**src/rtl/tile_sequencer.sv**
```systemverilog
// Tile sequencer: walks one matrix tile through weight preload, input streaming,
// pipeline drain and result write-back, driving the buffer/MAC/accumulator strobes.
module tile_sequencer #(
   parameter int ARR_SIZE = 4,
   parameter int K_W      = 8
) (
   input  logic                        clk,
   input  logic                        rst,
   input  logic                        start,
   input  logic                        abort,
   input  logic [K_W-1:0]              cfg_k,
   input  logic [14:0]                 cfg_wt_base,
   input  logic [14:0]                 cfg_inp_base,
   input  logic [3:0]                  cfg_op_base,
   output logic                        busy,
   output logic                        done,
   output logic                        wt_rd_en,
   output logic [14:0]                 wt_addr,
   output logic                        inp_rd_en,
   output logic [14:0]                 inp_addr,
   output logic                        mac_load_wt,
   output logic                        mac_valid,
   output logic                        acc_reset,
   output logic [$clog2(ARR_SIZE)-1:0] acc_sel,
   output logic                        op_wr_en,
   output logic [3:0]                  op_addr
);

   localparam int SEL_W = $clog2(ARR_SIZE);
   localparam int CNT_W = (K_W > SEL_W + 2) ? K_W : SEL_W + 2;
   localparam logic [CNT_W-1:0] LAST_N     = CNT_W'(ARR_SIZE - 1);
   localparam logic [CNT_W-1:0] LAST_DRAIN = CNT_W'(2 * ARR_SIZE - 1);
   localparam logic [CNT_W-1:0] CNT_ONE    = CNT_W'(1);

   typedef enum logic [2:0] {
      S_IDLE    = 3'd0,
      S_LOAD_WT = 3'd1,
      S_STREAM  = 3'd2,
      S_DRAIN   = 3'd3,
      S_WRITE   = 3'd4,
      S_DONE    = 3'd5
   } state_t;

   state_t           state_r;
   state_t           state_s;
   logic [CNT_W-1:0] cnt_r;
   logic [CNT_W-1:0] cnt_s;
   logic [K_W-1:0]   k_r;
   logic [14:0]      wt_base_r;
   logic [14:0]      inp_base_r;
   logic [3:0]       op_base_r;

   logic             latch_s;
   logic             abort_act_s;
   logic [CNT_W-1:0] k_last_s;
   logic [14:0]      wt_base_s;
   logic [14:0]      inp_base_s;
   logic [3:0]       op_base_s;

   logic             busy_s;
   logic             done_s;
   logic             wt_rd_en_s;
   logic [14:0]      wt_addr_s;
   logic             inp_rd_en_s;
   logic [14:0]      inp_addr_s;
   logic             acc_reset_s;
   logic [SEL_W-1:0] acc_sel_s;
   logic             op_wr_en_s;
   logic [3:0]       op_addr_s;

   assign latch_s     = (state_r == S_IDLE) && start && (cfg_k != {K_W{1'b0}});
   assign abort_act_s = abort && (state_r != S_IDLE);
   assign k_last_s    = CNT_W'(k_r) - CNT_ONE;

   // Outputs are registered from the next state, so the shadow bases must be
   // visible on the same edge that captures them.
   assign wt_base_s  = latch_s ? cfg_wt_base  : wt_base_r;
   assign inp_base_s = latch_s ? cfg_inp_base : inp_base_r;
   assign op_base_s  = latch_s ? cfg_op_base  : op_base_r;

   // State, phase counter and shadow configuration registers.
   always_ff @(posedge clk or posedge rst) begin
      if (rst) begin
         state_r    <= S_IDLE;
         cnt_r      <= {CNT_W{1'b0}};
         k_r        <= {K_W{1'b0}};
         wt_base_r  <= 15'd0;
         inp_base_r <= 15'd0;
         op_base_r  <= 4'd0;
      end else begin
         state_r <= state_s;
         cnt_r   <= cnt_s;
         if (latch_s) begin
            k_r        <= cfg_k;
            wt_base_r  <= cfg_wt_base;
            inp_base_r <= cfg_inp_base;
            op_base_r  <= cfg_op_base;
         end else begin
            k_r        <= k_r;
            wt_base_r  <= wt_base_r;
            inp_base_r <= inp_base_r;
            op_base_r  <= op_base_r;
         end
      end
   end

   // Next-state and phase-counter logic; abort overrides every busy state.
   always_comb begin
      state_s = state_r;
      cnt_s   = cnt_r;
      if (abort_act_s) begin
         state_s = S_IDLE;
         cnt_s   = {CNT_W{1'b0}};
      end else begin
         case (state_r)
            S_IDLE: begin
               cnt_s = {CNT_W{1'b0}};
               if (latch_s) begin
                  state_s = S_LOAD_WT;
               end else begin
                  state_s = S_IDLE;
               end
            end
            S_LOAD_WT: begin
               if (cnt_r == LAST_N) begin
                  state_s = S_STREAM;
                  cnt_s   = {CNT_W{1'b0}};
               end else begin
                  cnt_s = cnt_r + CNT_ONE;
               end
            end
            S_STREAM: begin
               if (cnt_r == k_last_s) begin
                  state_s = S_DRAIN;
                  cnt_s   = {CNT_W{1'b0}};
               end else begin
                  cnt_s = cnt_r + CNT_ONE;
               end
            end
            S_DRAIN: begin
               if (cnt_r == LAST_DRAIN) begin
                  state_s = S_WRITE;
                  cnt_s   = {CNT_W{1'b0}};
               end else begin
                  cnt_s = cnt_r + CNT_ONE;
               end
            end
            S_WRITE: begin
               if (cnt_r == LAST_N) begin
                  state_s = S_DONE;
                  cnt_s   = {CNT_W{1'b0}};
               end else begin
                  cnt_s = cnt_r + CNT_ONE;
               end
            end
            S_DONE: begin
               state_s = S_IDLE;
               cnt_s   = {CNT_W{1'b0}};
            end
            default: begin
               state_s = S_IDLE;
               cnt_s   = {CNT_W{1'b0}};
            end
         endcase
      end
   end

   // Output decode from the upcoming state/count; addresses wrap at their widths.
   always_comb begin
      busy_s      = (state_s != S_IDLE);
      done_s      = 1'b0;
      wt_rd_en_s  = 1'b0;
      wt_addr_s   = 15'd0;
      inp_rd_en_s = 1'b0;
      inp_addr_s  = 15'd0;
      acc_reset_s = 1'b0;
      acc_sel_s   = {SEL_W{1'b0}};
      op_wr_en_s  = 1'b0;
      op_addr_s   = 4'd0;
      case (state_s)
         S_LOAD_WT: begin
            wt_rd_en_s  = 1'b1;
            wt_addr_s   = wt_base_s + 15'(cnt_s);
            acc_reset_s = (cnt_s == {CNT_W{1'b0}});
         end
         S_STREAM: begin
            inp_rd_en_s = 1'b1;
            inp_addr_s  = inp_base_s + 15'(cnt_s);
         end
         S_WRITE: begin
            op_wr_en_s = 1'b1;
            acc_sel_s  = SEL_W'(cnt_s);
            op_addr_s  = op_base_s + 4'(cnt_s);
         end
         S_DONE: begin
            done_s = 1'b1;
         end
         default: begin
            done_s = 1'b0;
         end
      endcase
   end

   // Output registers; MAC strobes trail the buffer read strobes by one cycle.
   always_ff @(posedge clk or posedge rst) begin
      if (rst) begin
         busy        <= 1'b0;
         done        <= 1'b0;
         wt_rd_en    <= 1'b0;
         wt_addr     <= 15'd0;
         inp_rd_en   <= 1'b0;
         inp_addr    <= 15'd0;
         mac_load_wt <= 1'b0;
         mac_valid   <= 1'b0;
         acc_reset   <= 1'b0;
         acc_sel     <= {SEL_W{1'b0}};
         op_wr_en    <= 1'b0;
         op_addr     <= 4'd0;
      end else begin
         busy      <= busy_s;
         done      <= done_s;
         wt_rd_en  <= wt_rd_en_s;
         wt_addr   <= wt_addr_s;
         inp_rd_en <= inp_rd_en_s;
         inp_addr  <= inp_addr_s;
         acc_reset <= acc_reset_s;
         acc_sel   <= acc_sel_s;
         op_wr_en  <= op_wr_en_s;
         op_addr   <= op_addr_s;
         if (abort_act_s) begin
            mac_load_wt <= 1'b0;
            mac_valid   <= 1'b0;
         end else begin
            mac_load_wt <= wt_rd_en;
            mac_valid   <= inp_rd_en;
         end
      end
   end

endmodule

```
**config.mk**
```make
export PLATFORM = ihp-sg13g2
export DESIGN_NAME = tile_sequencer
export DESIGN_NICKNAME = d
export VERILOG_FILES = /design/src/rtl/tile_sequencer.sv
export SDC_FILE = /design/constraint.sdc
export NUM_CORES = 1
export LEC_CHECK = 0
export ABC_AREA = 1
export BUFFER_PORTS_ARGS = -buffer_cell sg13g2_buf_2
export CELL_PAD_IN_SITES_DETAIL_PLACEMENT = 1
export CELL_PAD_IN_SITES_GLOBAL_PLACEMENT = 1
export CORE_MARGIN = 30
export CORE_UTILIZATION = 45
export DETAILED_ROUTE_END_ITERATION = 10
export PLACE_DENSITY_LB_ADDON = 0.1
export SYNTH_ARGS = -nofsm -noshare
export SYNTH_HDL_FRONTEND = slang
export SYNTH_SLANG_ARGS = --single-unit
```
**constraint.sdc**
```tcl
create_clock -name clk -period 3.79 [get_ports clk]
set_input_delay 0.379 -clock clk [delete_from_list [all_inputs] [get_ports clk]]
set_output_delay 0.379 -clock clk [all_outputs]
set_load 0.01 [all_outputs]
```
==> results of run 1 <==
-- cell families after synthesis --
logic type / count (synthesis)
buffers and inverters: 65
flip-flops: 97
XOR/XNOR: 12
AO/OA/AOI/OAI: 59
multiplexers: 29
AND/OR/NAND/NOR: 233
-- power by group through the flow --
stage / combinational [mW] / sequential (mW) / clock, mW
floorplan: 0.778 / 1.95 / 0
global placement: 1.08 / 1.93 / 0
detailed placement: 1.10 / 1.95 / 0
CTS: 1.11 / 1.93 / 0.612
global route: 1.23 / 1.95 / 0.653
finish: 1.09 / 1.92 / 0.599
-- state kept, by name, summed over array words and instances, names as in the netlist --
signal / cells
cnt_r: 8
mac_valid: 1
op_base_r: 4
acc_sel: 2
inp_base_r: 15
op_addr: 4
k_r: 8
acc_reset: 1
mac_load_wt: 1
wt_rd_en: 1
wt_addr: 15
done: 1
wt_base_r: 15
inp_rd_en: 1
inp_addr: 15
state_r: 3
busy: 1
op_wr_en: 1
-- area by class of cell --
cell class | count | share of cell area [%]
inverters | 56 | 3.21
clock inverters | 15 | 0.834
multi-input cells | 333 | 33.1
flip-flops and latches | 97 | 48.5
clock buffers | 17 | 4.00
repair buffers | 116 | 10.3
-- synthesized netlist by cell type (2+ instances only) --
cell type | number | share of area [%]
o21ai_1 | 23 | 2.5
nand3_1 | 20 | 2.2
nand4_1 | 4 | 0.52
inv_1 | 53 | 3.4
nor2_1 | 42 | 3.6
and3_1 | 5 | 0.76
mux2_1 | 29 | 6.3
nor4_1 | 3 | 0.39
nor2b_2 | 2 | 0.30
nor2_2 | 5 | 0.65
a21oi_1 | 33 | 3.6
nand2_2 | 15 | 1.9
inv_2 | 2 | 0.17
xnor2_1 | 11 | 1.9
nand2b_1 | 4 | 0.43
nor3_1 | 30 | 3.2
buf_1 | 8 | 0.69
dfrbpq_1 | 97 | 57
nor2b_1 | 22 | 2.4
nand2_1 | 76 | 6.6
-- layer usage --
metal	wire length, um	track usage (%)
Metal4	118	0
Metal2	10500	16.7
Metal5	0	0
Metal3	7650	9.86
-- through the flow --
step	hold slack, ns	std cells	worst slack, ns
detailed placement	0.266	602	0.840
finish	0.209	634	0.857
global route	0.181	634	0.451
CTS	0.192	634	0.857
floorplan	0.283	495	1.44
global placement	0.269	602	0.924
-- worst max-delay path, stage by stage (launching register included) --
cell and delay [ns]:
dfrbpq_1 0.21, nor2_2 0.10, nand4_1 0.23, nand2_1 0.10, xnor2_1 0.10, nand2_1 0.08, nor2_2 0.08, nand2_2 0.05
nand2_2 0.04, nand3_1 0.26, nand2_2 0.17, xnor2_1 0.17, nand2_2 0.08, nand2_2 0.05, nand2_2 0.07, nand3_1 0.07
nand3_1 0.12, nand2_2 0.05, nand3_1 0.10, nand2_2 0.06, nand4_1 0.20, nor3_2 0.17, inv_2 0.06, nor2b_2 0.06
nor2_1 0.05, nor2_2 0.06
-- worst paths after layout --
path | start | end | depth (start not counted)
worst min register to register | wt_rd_en | mac_load_wt | 1
min in group asynchronous | rst | wt_base_r[10] | 2
worst max-delay path | k_r[1] | inp_addr[14] | 25
max in group asynchronous | rst | inp_addr[0] | 6
worst max register to register | k_r[1] | inp_addr[14] | 25
worst min-delay path | cfg_k[5] | k_r[5] | 3
==> impl_metrics.tcl, run 1 <==
set metrics [dict create \
    status "finished with violations" \
    failed_checks "fanout limit" \
    clock_path_buffers 2 \
    yosysWarningCount 1 \
    pwr-share-comb_pct 30.2 \
    internal_power_mw 2.64 \
    hp-class "input port to flip-flop" \
    powerDensity_mw_per_mm2 369 \
    gr-total-overflow 0 \
    synth_ff_type "dfrbpq_1" \
    die_x_um 197 \
    cp-start-kind "flip-flop" \
    taps 0 \
    layout.area.seq_mm2 0.00475 \
    maxSlewHeadroom_pct 81.6 \
    syn_to_final_growth_pct 16.7 \
    numCtsBuffers 17 \
    place.gp.congestion 0.514 \
    dpl.hpwl_mm 14.9 \
    r2r_slack_ns 0.86 \
    via_per_inst 5.81 \
    finClkSkew_ns 0.00416 \
    synth_comb_area_leader "simple AND/OR/NAND/NOR gates" \
    cts_resized 0 \
    nets 667 \
    die_h_um 197 \
    dpl_cell_area_mm2 0.00932 \
    min_period_over_period_pct 77.4 \
    p_clk_share_pct 16.6 \
    cts.clk_slew.worst_paths_ns 0.04 \
    antenna_left 0 \
    clk-insertion-delay-late_ns 0.34 \
    seq_power_share_pct 53.2 \
    nFillCells 1256 \
    syn_area_mm2 0.00839 \
    synth-xor-area-share_pct 2.08 \
    cts_tree "built" \
    irDropWorstVdd_mv 3.05 \
    synthCells 495 \
    drt-pass1-iter-count 5 \
    cp.required_ns 4.01 \
    h-tree-depth 4 \
    synth_nets 541 \
    die-area_mm2 0.0386 \
    p_leak_nw 534 \
    synth-seq-area-share_pct 56.6 \
    synth_compound_area_share_pct 6.51 \
    synth.area.mux_share_pct 6.27 \
    final_layout_size_suffix_gt1_share_pct 21.3 \
    fmax_ghz 0.341 \
    drv_fanout 1 \
    ys_ff_latch 97 \
    dr_total_vias 3683 \
    slew_viol_final 0 \
    power.total_mw 3.62 \
    maxCapViolations 0 \
    timing.final.crit_period_ns 2.93 \
    rsz0062_at_grt "false" \
    multiInputGateArea_mm2 0.00324 \
    end_kind "flip-flop" \
    wl_per_cell_um 28.8 \
    cts_root_buffer "buf_4" \
    stdcell_area_mm2 0.00979 \
    switching_share_pct 27.1 \
    grt_pass1_vias 4053 \
    antenna_cells 0 \
    synth_cell_types 31 \
    drtIter0Drc 131 \
    cts_hold_buf 0 \
    synthSimpleGateAreaFrac_pct 23.8 \
    routed_wl_mm 18.3 \
    tightest_slew_ns 0.462 \
    grt_pass1_wl_mm 28.1 \
    numPortBuffers 89 \
    io_pins 90 \
    cp_max_fo 8 \
    drc 0 \
    final_common_cell "dfrbpq_1" \
    post-cts-setup-buffers 0 \
    arrival_ns 3.15 \
    clock_sinks 97 \
    finalSetupTns_ns 0 \
    crit_type "flip-flop to flip-flop" \
    switchingPower_mw 0.980 \
    hold_violations 0 \
    grt_antenna_before_repair 0 \
    design.core.area_mm2 0.0185 \
    grt_usage_pct 6.45 \
    syn_avg_cell_area_um2 16.9 \
    final_cell_mix "dfrbpq_1, buf_2, nand2_1, inv_1, nor2_1" \
    initial_core_util_pct 45.4 \
    setup-violations-final 0 \
    num_rows 36 \
    final_util_pct 53.0 \
    grt_max_degree 17 \
]
No activity file was read; power rests on OpenSTA's default activity.
==> run 2: changes to the inputs <==
--- a/config.mk
+++ b/config.mk
@@ -5,7 +5,7 @@
 export SDC_FILE = /design/constraint.sdc
 export NUM_CORES = 1
 export LEC_CHECK = 0
-export ABC_AREA = 1
+export ABC_AREA = 0
 export BUFFER_PORTS_ARGS = -buffer_cell sg13g2_buf_2
 export CELL_PAD_IN_SITES_DETAIL_PLACEMENT = 1
 export CELL_PAD_IN_SITES_GLOBAL_PLACEMENT = 1
==> constraint.sdc (replaced) <==
create_clock -name clk -period 2.76 [get_ports clk]
set_input_delay 0.276 -clock clk [delete_from_list [all_inputs] [get_ports clk]]
set_output_delay 0.276 -clock clk [all_outputs]
set_load 0.01 [all_outputs]
==> run 2 against run 1 <==
Effect of this change: the flow still finishes with violations (fanout limit); critical path type unchanged; final cell count up 11%; highest routed layer unchanged; synthesized cell count up 15%; sequential share of layout area down 6.4 points; sequential power up 36%; total power up 49%; largest cell class unchanged; largest power group unchanged; via count up 19%.
==> impl_metrics.tcl, run 2 <==
set metrics [dict create \
    status "finished with violations" \
    failed_checks "fanout limit" \
    crit_family "compound AO/OA/AOI/OAI gates" \
    timing.final.crit_period_ns 2.58 \
    maxSlewHeadroom_pct 86.1 \
    cp.required_ns 2.93 \
    cp_num_buf_inv 2 \
    tightest_slew_ns 0.347 \
    dp.cells 673 \
    design.core.area_mm2 0.0210 \
    hp-class "input port to flip-flop" \
    synth_cell_types 35 \
    ys_ff_latch 97 \
    end_kind "flip-flop" \
    min_period_over_period_pct 93.3 \
    layout.area.seq_mm2 0.00475 \
    routed_wl_mm 22.2 \
    synthTopCellsByCount "dfrbpq_1, nor2_1, a21oi_1" \
    h-tree-depth 4 \
    irDropWorstVdd_mv 8.38 \
    drt-pass1-iter-count 4 \
    die-area_mm2 0.0426 \
    synth_ff_type "dfrbpq_1" \
    cts.clk_slew.worst_paths_ns 0.03 \
    grt_usage_pct 7.12 \
    clock_path_buffers 2 \
    num_rows 38 \
    grt_pass1_vias 4800 \
    place.gp.congestion 0.518 \
    io_pins 90 \
    grt_antenna_before_repair 0 \
    post-cts-setup-buffers 0 \
    numPortBuffers 89 \
    cpMostUsedCell "a221oi_1" \
    drtIter0Drc 264 \
    yosysWarningCount 1 \
    hold_violations 0 \
    clk-insertion-delay-late_ns 0.30 \
    synth.most_common_cell "dfrbpq_1" \
    numCtsBuffers 17 \
    arrival_ns 2.75 \
    syn_avg_cell_area_um2 17.0 \
    p_leak_nw 606 \
    grt_max_degree 17 \
    worst_path_max_delay_cell "a221oi_1" \
    grt_pass1_wl_mm 34.1 \
    final_layout_size_suffix_gt1_share_pct 17.6 \
    powerDensity_mw_per_mm2 479 \
    via_per_inst 6.24 \
    finClkSkew_ns 0.00184 \
    yosys-top-cells-area "dfrbpq_1, mux2_1, xnor2_1" \
    cts_tree "built" \
    nets 738 \
    synthCells 567 \
    holdWs_ns 0.156 \
    yosysTopAreaCell "dfrbpq_1" \
    die_x_um 206 \
    cts_root_buffer "buf_8" \
    wl_per_cell_um 31.5 \
    cp_cell_sequence "buf_1, xnor2_1, a22oi_1, or2_1, a221oi_1, a21o_1, or4_1, nand4_1, a221oi_1, a221oi_1, buf_1, a21oi_1, nor2b_1" \
    synth_nets 613 \
    crit_type "flip-flop to flip-flop" \
    gr-total-overflow 0 \
    syn_area_mm2 0.00963 \
    final_cell_mix "dfrbpq_1, buf_2, nor2_1, inv_1, buf_1" \
    synth_top_area_share_pct 49.3 \
    finalSetupTns_ns 0 \
    drc 0 \
    taps 0 \
    rsz0062_at_grt "false" \
    initial_core_util_pct 46.0 \
    synth-seq-area-share_pct 49.3 \
    final_common_cell "dfrbpq_1" \
    nFillCells 1390 \
    cp_max_fo 7 \
    antenna_cells 0 \
    maxCapViolations 0 \
    finalNonFillerCells 705 \
    dpl.hpwl_mm 18.0 \
    multiInputGateArea_mm2 0.00431 \
    die_h_um 206 \
    drv_fanout 1 \
    cp-start-kind "flip-flop" \
    syn_to_final_growth_pct 17.1 \
    setup-violations-final 0 \
    dr_total_vias 4398 \
    slew_viol_final 0 \
    max_stage_delay_ns 0.31 \
    fmax_ghz 0.388 \
    clock_sinks 97 \
    antenna_left 0 \
]
run 2: cell count changes after synthesis, sizes merged, moves of 11 or more:
cell | previous run | this run
nand2 | 91 | 28
buf | 9 | 35
and2 | 1 | 26
xnor2 | 11 | 36
inv | 56 | 33
a21o | 1 | 15
nor2 | 47 | 61
a21oi | 33 | 46
or2 | 0 | 13
a221oi | 1 | 13
o21ai | 23 | 34
run 2: cell families (layout without fill, tap and decap cells):
| group | after synthesis | after routing | share of synthesized area [%] |
|---|---|---|---|
| simple gates | 215 | 215 | 20.2 |
| flops | 97 | 97 | 49.3 |
| buf+inv | 68 | 206 | 5.91 |
| xor+xnor | 42 | 42 | 6.33 |
| mux | 34 | 34 | 6.40 |
| compound gates | 111 | 111 | 11.9 |
run 2: worst reg2reg max path, stage delays in order (launching register included):
cell      delay (ns)
dfrbpq_1        0.22
buf_1           0.13
xnor2_1         0.11
a22oi_1         0.11
or2_1           0.12
a221oi_1        0.31
a21o_1          0.26
or4_1           0.13
nand4_1         0.26
a221oi_1        0.24
a221oi_1        0.18
buf_1           0.17
a21oi_1         0.10
nor2b_1         0.11
run 2: worst paths after layout:
| check | cells past startpoint | to | slack, ns | startpoint |
|---|---|---|---|---|
| max | 13 | inp_addr[10] | 0.18 | k_r[1] |
| min | 2 | state_r[2] | 0.16 | abort |
| max reg2reg | 13 | inp_addr[10] | 0.18 | k_r[1] |
| min reg2reg | 1 | mac_valid | 0.30 | inp_rd_en |
| max in group asynchronous | 5 | inp_addr[11] | 1.76 | rst |
| min in group asynchronous | 2 | inp_base_r[5] | 0.36 | rst |
run 2: routing by layer:
metal | vias to the layer above | track usage, % | wire, um
Metal4 | 0 | 0.301 | 535
Metal3 | 74 | 10.6 | 9150
Metal1 | 2269 | - | -
Metal2 | 2055 | 18.4 | 12500
Metal5 | - | 0 | 0
run 2: timing repair:
item / CTS / global route
hold buffers: 0 / 0
setup endpoints to repair: 0 / 4
gates resized for setup: 0 / 1
run 2: layout make-up:
type                    instances  area share [%]
inverters                      33            1.64
clock buffers                  17            6.64
clock inverters                15           0.724
flip-flops and latches         97            42.1
multi-input cells             402            38.2
repair buffers                141            10.6
run 2: stage by stage:
stage	cell area, um2	setup slack (ns)	power (mW)	utilization (%)
global placement	10400	0.224	4.04	49.9
finish	11300	0.184	5.40	53.8
detailed placement	10400	0.154	4.09	49.9
CTS	11300	0.211	5.45	53.8
floorplan	9630	0.605	3.70	-
global route	11300	0.00239	5.67	53.8
run 2: power breakdown:
group | switching [mW] | internal, mW
combinational | 0.823 | 0.626
clock | 0.446 | 0.884
sequential | 0.126 | 2.50
total | 1.40 | 4.01
==> run 3: changes to the inputs <==
--- a/config.mk
+++ b/config.mk
@@ -9,9 +9,11 @@
 export BUFFER_PORTS_ARGS = -buffer_cell sg13g2_buf_2
 export CELL_PAD_IN_SITES_DETAIL_PLACEMENT = 1
 export CELL_PAD_IN_SITES_GLOBAL_PLACEMENT = 1
+export CORE_ASPECT_RATIO = 2
 export CORE_MARGIN = 30
-export CORE_UTILIZATION = 45
+export CORE_UTILIZATION = 35
 export DETAILED_ROUTE_END_ITERATION = 10
+export GPL_ROUTABILITY_DRIVEN = 0
 export PLACE_DENSITY_LB_ADDON = 0.1
 export SYNTH_ARGS = -nofsm -noshare
 export SYNTH_HDL_FRONTEND = slang
==> run 3 against run 2 <==
Effect of this change: the flow still finishes with violations (fanout limit); sequential share of layout area down 0.50 points; sequential power is essentially flat; die area up 23%; final area grew 1.2%; global-route usage decreased by 1.3 points; final cell count up 2.6%; count of clock-buffer cells in the layout is the same; via count is 0.57% higher; critical path depth grew 1.
==> impl_metrics.tcl, run 3 (synthesis results as in run 2) <==
set metrics [dict create \
    h-tree-depth 4 \
    drtIter0Drc 212 \
    r2r_start "state_r[0]" \
    nFillCells 1906 \
    status "finished with violations" \
    p_leak_nw 999 \
    cpMostUsedCell "buf_1" \
    powerDensity_mw_per_mm2 473 \
    end_kind "flip-flop" \
    failed_checks "fanout limit" \
    final_common_cell "dfrbpq_1" \
    clk-insertion-delay-late_ns 0.30 \
    finalSetupTns_ns 0 \
    stdcell_area_mm2 0.0114 \
    use_metal2_pct 14.0 \
    final_layout_size_suffix_gt1_share_pct 17.0 \
    internal_power_mw 4.02 \
    cp_max_fo 8 \
    clock_sinks 97 \
    rsz0062_at_grt "false" \
    design.core.area_mm2 0.0273 \
    use_metal3_pct 9.46 \
    hp-class "input port to flip-flop" \
    dpl_cell_area_mm2 0.0106 \
    syn_to_final_growth_pct 18.5 \
    grt_pass1_wl_mm 33.7 \
    drt-pass1-iter-count 4 \
    switchingPower_mw 1.39 \
    initial_core_util_pct 35.2 \
    numPortBuffers 89 \
    layout.area.seq_mm2 0.00475 \
    via_per_inst 6.12 \
    cts.clk_slew.worst_paths_ns 0.03 \
    num_rows 62 \
    hold_violations 0 \
    antenna_left 0 \
    taps 0 \
    worst_path_max_delay_cell "dfrbpq_1" \
    busiest_layer "Metal2" \
    hold_depth 2 \
    cp-start-kind "flip-flop" \
    hold_path_startpoint "abort" \
    routed_wl_mm 22.0 \
    dpl.hpwl_mm 17.8 \
    pwr-share-comb_pct 26.8 \
    hold_end "state_r[2]" \
    maxCapViolations 0 \
    crit_family "simple AND/OR/NAND/NOR gates" \
    die_x_um 177 \
    reg2reg_depth 14 \
    grt_usage_pct 5.81 \
    irDropWorstVdd_mv 19.0 \
    multiInputGateArea_mm2 0.00431 \
    arrival_ns 2.64 \
    clock_path_buffers 2 \
    grt_antenna_before_repair 0 \
    die_h_um 295 \
    die-area_mm2 0.0522 \
    finClkSkew_ns 0.0108 \
    setup-violations-final 0 \
    nets 756 \
    fmax_ghz 0.406 \
    cts_resized 0 \
    tightest_slew_ns 0.428 \
    timing.final.crit_period_ns 2.47 \
    slew_viol_final 0 \
    cts_root_buffer "buf_8" \
    cp.required_ns 2.93 \
    gr-total-overflow 0 \
    cp_cell_sequence "nor3_2, nand2_2, nor2_2, buf_4, buf_1, buf_1, and2_1, a21oi_1, inv_1, nor2_1, nor3_1, a21oi_2, or4_1, o21ai_1" \
    r2r-end "wt_addr[13]" \
    max_stage_delay_ns 0.26 \
    wl_per_cell_um 30.4 \
    drv_fanout 1 \
    antenna_cells 0 \
    drc 0 \
    cts_tree "built" \
    io_pins 90 \
    dr_total_vias 4423 \
    min_period_over_period_pct 89.3 \
    grt_pass1_vias 4848 \
    grt_max_degree 17 \
    cp_num_buf_inv 4 \
    use_metal4_pct 0.240 \
    crit_type "flip-flop to flip-flop" \
    r2r_slack_ns 0.29 \
    p_clk_share_pct 24.8 \
    maxSlewHeadroom_pct 82.9 \
    final_cell_mix "dfrbpq_1, buf_2, buf_1, nor2_1, inv_1" \
    seq_power_share_pct 48.5 \
    numCtsBuffers 17 \
    switching_share_pct 25.7 \
]
==> run 3: worst max-delay path by stage <==
stage | startpoint | endpoint | slack, ns | cells past startpoint
finish | state_r[0] | wt_addr[13] | 0.29 | 14
global route | state_r[0] | wt_addr[7] | 0.06 | 12
CTS | state_r[0] | inp_addr[14] | 0.16 | 11
detailed placement | cfg_k[7] | inp_addr[14] | 0.04 | 13
global placement | cfg_k[7] | inp_addr[9] | 0.05 | 13
floorplan | rst | acc_reset | 0.60 | 1
==> run 3: metrics by stage <==
stage | power, mW | hold slack (ns) | std cells | setup slack, ns | utilization, %
floorplan | 3.70 | 0.283 | 567 | 0.605 | -
finish | 5.40 | 0.140 | 723 | 0.294 | 41.8
CTS | 5.47 | 0.119 | 719 | 0.161 | 41.7
global route | 5.71 | 0.128 | 723 | 0.0575 | 41.8
detailed placement | 4.11 | 0.266 | 687 | 0.0434 | 38.6
global placement | 4.09 | 0.272 | 687 | 0.0539 | 38.6
==> run 3: power by group through the flow <==
stage / logic, mW / clock network (mW) / registers [mW]
3_3_place_gp: 1.45 / 0 / 2.64
6_report: 1.45 / 1.34 / 2.62
5_1_grt: 1.63 / 1.42 / 2.65
4_1_cts: 1.48 / 1.37 / 2.63
2_1_floorplan: 1.08 / 0 / 2.62
3_5_place_dp: 1.46 / 0 / 2.64
==> run 3: repair_timing <==
item	CTS	global route
setup buffers	0	4
setup endpoints to repair	0	6
hold buffers	0	0
==> run 3: metal layers <==
metal / vias up / routed length (um)
Metal5: - / 0
Metal3: 47 / 10200
Metal4: 0 / 406
Metal1: 2305 / -
Metal2: 2071 / 11400
==> run 3: final cells by class <==
type | instances | share of cell area, %
sequential | 97 | 41.6
multi-input combinational | 402 | 37.8
timing repair buffer | 159 | 11.7
clock buffer | 17 | 6.56
inverter | 33 | 1.62
clock inverter | 15 | 0.715
